[config.mk]
export PLATFORM = ihp-sg13g2
export DESIGN_NAME = matrix_mem_resp
export DESIGN_NICKNAME = d
export VERILOG_FILES = /design/src/rtl/matrix_mem_resp.sv
export SDC_FILE = /design/constraint.sdc
export NUM_CORES = 1
export LEC_CHECK = 0
export BUFFER_PORTS_ARGS = -buffer_cell sg13g2_buf_2
export CAP_MARGIN = 10
export CORE_MARGIN = 24
export CORE_UTILIZATION = 28
export DETAILED_ROUTE_END_ITERATION = 6
export PLACE_DENSITY = 0.63
export SYNTH_ARGS = -nofsm -noshare
export SYNTH_HDL_FRONTEND = slang
export SYNTH_SLANG_ARGS = --single-unit
[constraint.sdc]
create_clock -name i_clk -period 1.1 [get_ports i_clk]
set_input_delay 0.11 -clock i_clk [delete_from_list [all_inputs] [get_ports i_clk]]
set_output_delay 0.11 -clock i_clk [all_outputs]
set_load 0.01 [all_outputs]
[src/rtl/matrix_mem_resp.sv]
// Solver read responder for the matrix SRAM, with host load-window arbitration.
// Optional MEM_RRDY_THROTTLE_EN adds LFSR-driven ready throttling in SERVE.
module matrix_mem_resp #(
  parameter int ADDR_W = 10,
  parameter int DATA_W = 256,
  parameter int CNT_W  = 16
) (
  input  logic              i_clk,
  input  logic              i_reset,
  input  logic              i_mem_rreq,
  input  logic [ADDR_W-1:0] i_mem_addr,
  output logic              o_mem_rrdy,
  output logic [DATA_W-1:0] o_mem_dout,
  output logic              o_mem_dout_vld,
  input  logic              i_ld_req,
  output logic              o_ld_gnt,
  input  logic              i_ld_wen,
  input  logic [ADDR_W-1:0] i_ld_addr,
  input  logic [DATA_W-1:0] i_ld_data,
  output logic              o_sram_cen,
  output logic              o_sram_wen,
  output logic [ADDR_W-1:0] o_sram_addr,
  output logic [DATA_W-1:0] o_sram_d,
  input  logic [DATA_W-1:0] i_sram_q,
  output logic [CNT_W-1:0]  o_rd_cnt
);

  localparam logic [1:0] SERVE = 2'd0;
  localparam logic [1:0] DRAIN = 2'd1;
  localparam logic [1:0] LOAD  = 2'd2;

  logic [1:0]        state_q, state_d;
  logic              rrdy_q, rrdy_d;
  logic              gnt_q, gnt_d;
  logic              vld1_q, vld1_d;
  logic              vld2_q, vld2_d;
  logic [DATA_W-1:0] dout_q, dout_d;
  logic [1:0]        infl_q, infl_d;
  logic [CNT_W-1:0]  cnt_q, cnt_d;
  logic [ADDR_W-1:0] addr_q, addr_d;
  logic [DATA_W-1:0] wd_q, wd_d;
  logic              rd_acc, wr_acc, ret, stall;

  // Reset suppresses returns already in the pipe so nothing leaks out.
  assign rd_acc = i_mem_rreq & rrdy_q & ~i_reset;
  assign wr_acc = i_ld_wen & gnt_q & ~i_reset;
  assign ret    = vld2_q & ~i_reset;

`ifdef MEM_RRDY_THROTTLE_EN
  logic [7:0] lfsr_q, lfsr_d;

  always_comb begin
    lfsr_d = {lfsr_q[6:0],
              lfsr_q[7] ^ lfsr_q[5] ^ lfsr_q[4] ^ lfsr_q[3]};
    stall  = (lfsr_d[1:0] == 2'b00);
  end

  always_ff @(posedge i_clk) begin
    if (i_reset) lfsr_q <= 8'hA5;
    else         lfsr_q <= lfsr_d;
  end
`else
  assign stall = 1'b0;
`endif

  always_comb begin
    infl_d = infl_q;
    unique case (1'b1)
      rd_acc && !ret: infl_d = infl_q + 2'd1;
      !rd_acc && ret: infl_d = infl_q - 2'd1;
      default:        infl_d = infl_q;
    endcase
  end

  always_comb begin
    state_d = state_q;
    case (state_q)
      SERVE: if (i_ld_req) state_d = DRAIN;
      DRAIN: begin
        if (!i_ld_req)          state_d = SERVE;
        else if (infl_d == 2'd0) state_d = LOAD;
      end
      LOAD:  if (!i_ld_req) state_d = SERVE;
      default: state_d = SERVE;
    endcase
  end

  always_comb begin
    rrdy_d = (state_d == SERVE) & ~stall;
    gnt_d  = (state_d == LOAD);
    vld1_d = rd_acc;
    vld2_d = vld1_q;
    dout_d = vld1_q ? i_sram_q : '0;
    cnt_d  = cnt_q;
    if (ret && cnt_q != '1) cnt_d = cnt_q + CNT_W'(1);
  end

  // SRAM pins are combinational so an access lands in its request cycle.
  always_comb begin
    addr_d = addr_q;
    wd_d   = wd_q;
    unique case (1'b1)
      wr_acc: begin
        addr_d = i_ld_addr;
        wd_d   = i_ld_data;
      end
      rd_acc:  addr_d = i_mem_addr;
      default: addr_d = addr_q;
    endcase
  end

  always_ff @(posedge i_clk) begin
    if (i_reset) begin
      state_q <= SERVE;
      rrdy_q  <= 1'b1;
      gnt_q   <= 1'b0;
      vld1_q  <= 1'b0;
      vld2_q  <= 1'b0;
      dout_q  <= '0;
      infl_q  <= 2'd0;
      cnt_q   <= '0;
      addr_q  <= '0;
      wd_q    <= '0;
    end else begin
      state_q <= state_d;
      rrdy_q  <= rrdy_d;
      gnt_q   <= gnt_d;
      vld1_q  <= vld1_d;
      vld2_q  <= vld2_d;
      dout_q  <= dout_d;
      infl_q  <= infl_d;
      cnt_q   <= cnt_d;
      addr_q  <= addr_d;
      wd_q    <= wd_d;
    end
  end

  assign o_mem_rrdy     = rrdy_q;
  assign o_mem_dout_vld = ret;
  assign o_mem_dout     = ret ? dout_q : '0;
  assign o_ld_gnt       = gnt_q;
  assign o_sram_cen     = ~(rd_acc | wr_acc);
  assign o_sram_wen     = ~wr_acc;
  assign o_sram_addr    = addr_d;
  assign o_sram_d       = wd_d;
  assign o_rd_cnt       = cnt_q;

endmodule

==> results.toml <==
[outcome]
status = "finished, violations left"
violations = "max-fanout violations, negative setup slack"

[sta]
fin_worst_skew_ns = 0.00779
worst_hold_slack_ns = 0.0572
worst_slew_pin_slew_ns = 0.249
maxSlewHeadroom = 0.901
grt_setup_unrepaired = "yes"
post-route-period-util = 1.36
drv_fanout = 1
fin_ws_ns = -0.395
period_minus_slack_ns = 1.50
fmax_mhz = 669
finalSetupViolations = 725
fin_tns_setup_ns = -152.82
final-hold-violation-count = 0
slew_viol_final = 0

[pwr]
comb_power_share = 0.066
p_seq_frac = 0.546
p_sw_frac = 0.155
power.internal_mw = 42.2
p_clk_frac = 0.387
p_leak_nw = 5330
switching_power_mw = 7.77
powerDensity_nw_per_um2 = 661
vdd_drop_max_v = 0.0239

[setup_path]
worstSetupPathType = "flip-flop to output port"
required_ns = 0.99
worstRegToRegCells = 12
cp_max_fo = 5
ff2ff_setup_slack_ns = -0.18
crit_start = "state_q[1]"
crit_arrival_ns = 1.39
cp-start-kind = "flip-flop"
endpoint_kind = "output port"
timing.rr.end = "wd_q[173]"
cp-endpoint = "o_sram_d[72]"
r2r_start = "state_q[1]"

[cts]
clock_latency_ns = 0.33
cts.sinks = 545
tritoncts = "done"
clk_pin_slew_ns = 0.03
cts_buffer_depth = 3
ctsHtreeMaxLevel = 4
cts_root_buf = "buf_16"
cts_made_buffers = 86

[route]
drc = 0
drt_iter0_drc = 1536
vias = 21534
firstDrtPassIters = 5
drtAntennaViolNets = 0
routed_wl_um = 155000
wl_per_cell_um = 35.5
viasPerCell = 4.93

[final_layout]
drive_above_1_share = 0.336
nFillCells = 7606
fin_area_um2 = 75700
seq_area_um2 = 26700
fin_nets = 4898
multi_input_area_um2 = 13300
antenna_cells = 0
areaGrowthSynthToFinish_pct = 82.2

[synth]
netlist_instances = 1880
syn_area_um2 = 41500
ys_seq_elements = 545
synth_warnings = 1
syn_area_per_cell_um2 = 22.1
ys_types = 34
synth-seq-area-share = 0.643

[global_route]
grt_first_pass_wirelength_um = 205000
grt_usage = 0.101
grt_pass1_vias = 22202
antenna_found_initial = 5
grt_max_degree = 17
overflow = 0

[job]
cap_violations = 0

[floorplan]
die_h_um = 433
die-area_um2 = 188000
nWellTaps = 0
core-area_um2 = 147000
start_util = 0.283
rows = 101
io_pins = 1080
die_w_um = 433

[place]
hpwl_um = 121000
gp_congestion = 0.623
placed_area_um2 = 57400
portBuffers = 1079

[hold_path]
hold_path_class = "input pin to flip-flop"
## final cells by class
cell class | instances | area share
timing repair buffer | 1991 | 0.360
sequential | 545 | 0.353
multi-input combinational | 1185 | 0.175
clock buffer | 98 | 0.0587
tie | 545 | 0.0523
inverter | 7 | 0.000671
clock inverter | 1 | 0.0000719
## critical path, cell delays in order, from the launching register on
cell and delay, ns:
dfrbpq_2 0.18, nand2_2 0.06, nor2_2 0.07, buf_8 0.09, inv_8 0.04, buf_8 0.07
buf_16 0.08, buf_16 0.08, buf_16 0.07, buf_8 0.07, mux2_1 0.14, buf_2 0.10
## cells in the final DEF, fill, tap and decap left out, types with 35 or more instances in the layout
cell           instances
nand2_1               35
buf_16               196
buf_1                286
buf_2                979
tiehi                545
and2_1               744
buf_8                221
dlygate4sd3_1        398
dfrbpq_1             543
mux2_1               237
## flip-flops by register name, summed over array words and instances, names as in the netlist
name,count
addr_q,10
dout_q,256
infl_q,2
o_mem_rrdy,1
o_rd_cnt,16
state_q,2
vld1_q,1
vld2_q,1
wd_q,256
## power by group through the flow
stage	logic [mW]	registers, mW	clock network [mW]
detailed placement	1.96	27.5	0
global placement	1.95	27.5	0
floorplan	0.736	27.5	0
global route	3.56	27.3	20.3
CTS	3.10	27.3	19.5
finish	3.32	27.3	19.3
## kinds of logic (layout without fill, tap and decap cells)
group | count (synthesis) | after routing | share of synthesized area
AND/OR/NAND/NOR | 869 | 869 | 0.190
AO/OA/AOI/OAI | 54 | 54 | 0.0130
buffers and inverters | 149 | 2097 | 0.0399
XOR/XNOR | 3 | 3 | 0.00105
multiplexers | 259 | 259 | 0.113
flip-flops | 545 | 545 | 0.643
other | 1 | 545 | 0.000175
## how the worst min path moves through the flow
stage / start / to / cells after the start
2_1_floorplan: i_sram_q[0] / dout_q[0] / 1
3_3_place_gp: i_sram_q[106] / dout_q[106] / 2
3_5_place_dp: i_sram_q[70] / dout_q[70] / 2
4_1_cts: i_ld_data[135] / wd_q[135] / 3
5_1_grt: i_mem_rreq / infl_q[0] / 4
6_report: i_mem_rreq / infl_q[0] / 4
## through the flow
| stage | cells | worst slack [ns] | power, mW | util |
|---|---|---|---|---|
| after floorplan | 2424 | 0.0263 | 28.2 | - |
| after global placement | 3636 | -0.195 | 29.5 | 0.390 |
| after detailed placement | 3645 | -0.673 | 29.5 | 0.390 |
| after CTS | 4270 | -0.493 | 49.9 | 0.491 |
| after global routing | 4372 | -0.575 | 51.2 | 0.515 |
| final | 4372 | -0.395 | 50.0 | 0.515 |
## per-layer routing
metal / routed length [µm] / part of all wire / up-vias / track usage
Metal5: 72 / 0.00046 / - / 0
Metal4: 6510 / 0.042 / 10 / 0.00623
Metal3: 61900 / 0.40 / 604 / 0.150
Metal2: 86800 / 0.56 / 9998 / 0.260
Metal1: - / - / 10922 / -
## synth_stat cells, drive strengths merged
cell type  count  area share
and3           2     0.00061
nand2         38      0.0067
nor2b          6      0.0013
nand3b         2     0.00061
or2            1     0.00022
and4           2     0.00070
nor4           3      0.0013
nand4          5      0.0013
inv            7     0.00096
xnor2          3      0.0010
a21oi         23      0.0053
nor2          16      0.0029
mux2         259        0.11
a22oi         21      0.0055
nand3          5      0.0011
nand2b         4     0.00087
and2         771        0.17
a21o           1     0.00031
o21ai          9      0.0020
or3            4      0.0012
tiehi          1     0.00017
nor3          10      0.0025
buf          142       0.039
dfrbpq       545        0.64
## what timing repair did
item                       4_1_cts  5_1_grt
hold buffers                   398        0
resized for setup              248      266
pin swaps                       30       82
setup buffers                  129      113
hold endpoints to repair       390        0
setup endpoints to repair      779      826
Note: power is estimated with default switching activity, not from simulation.
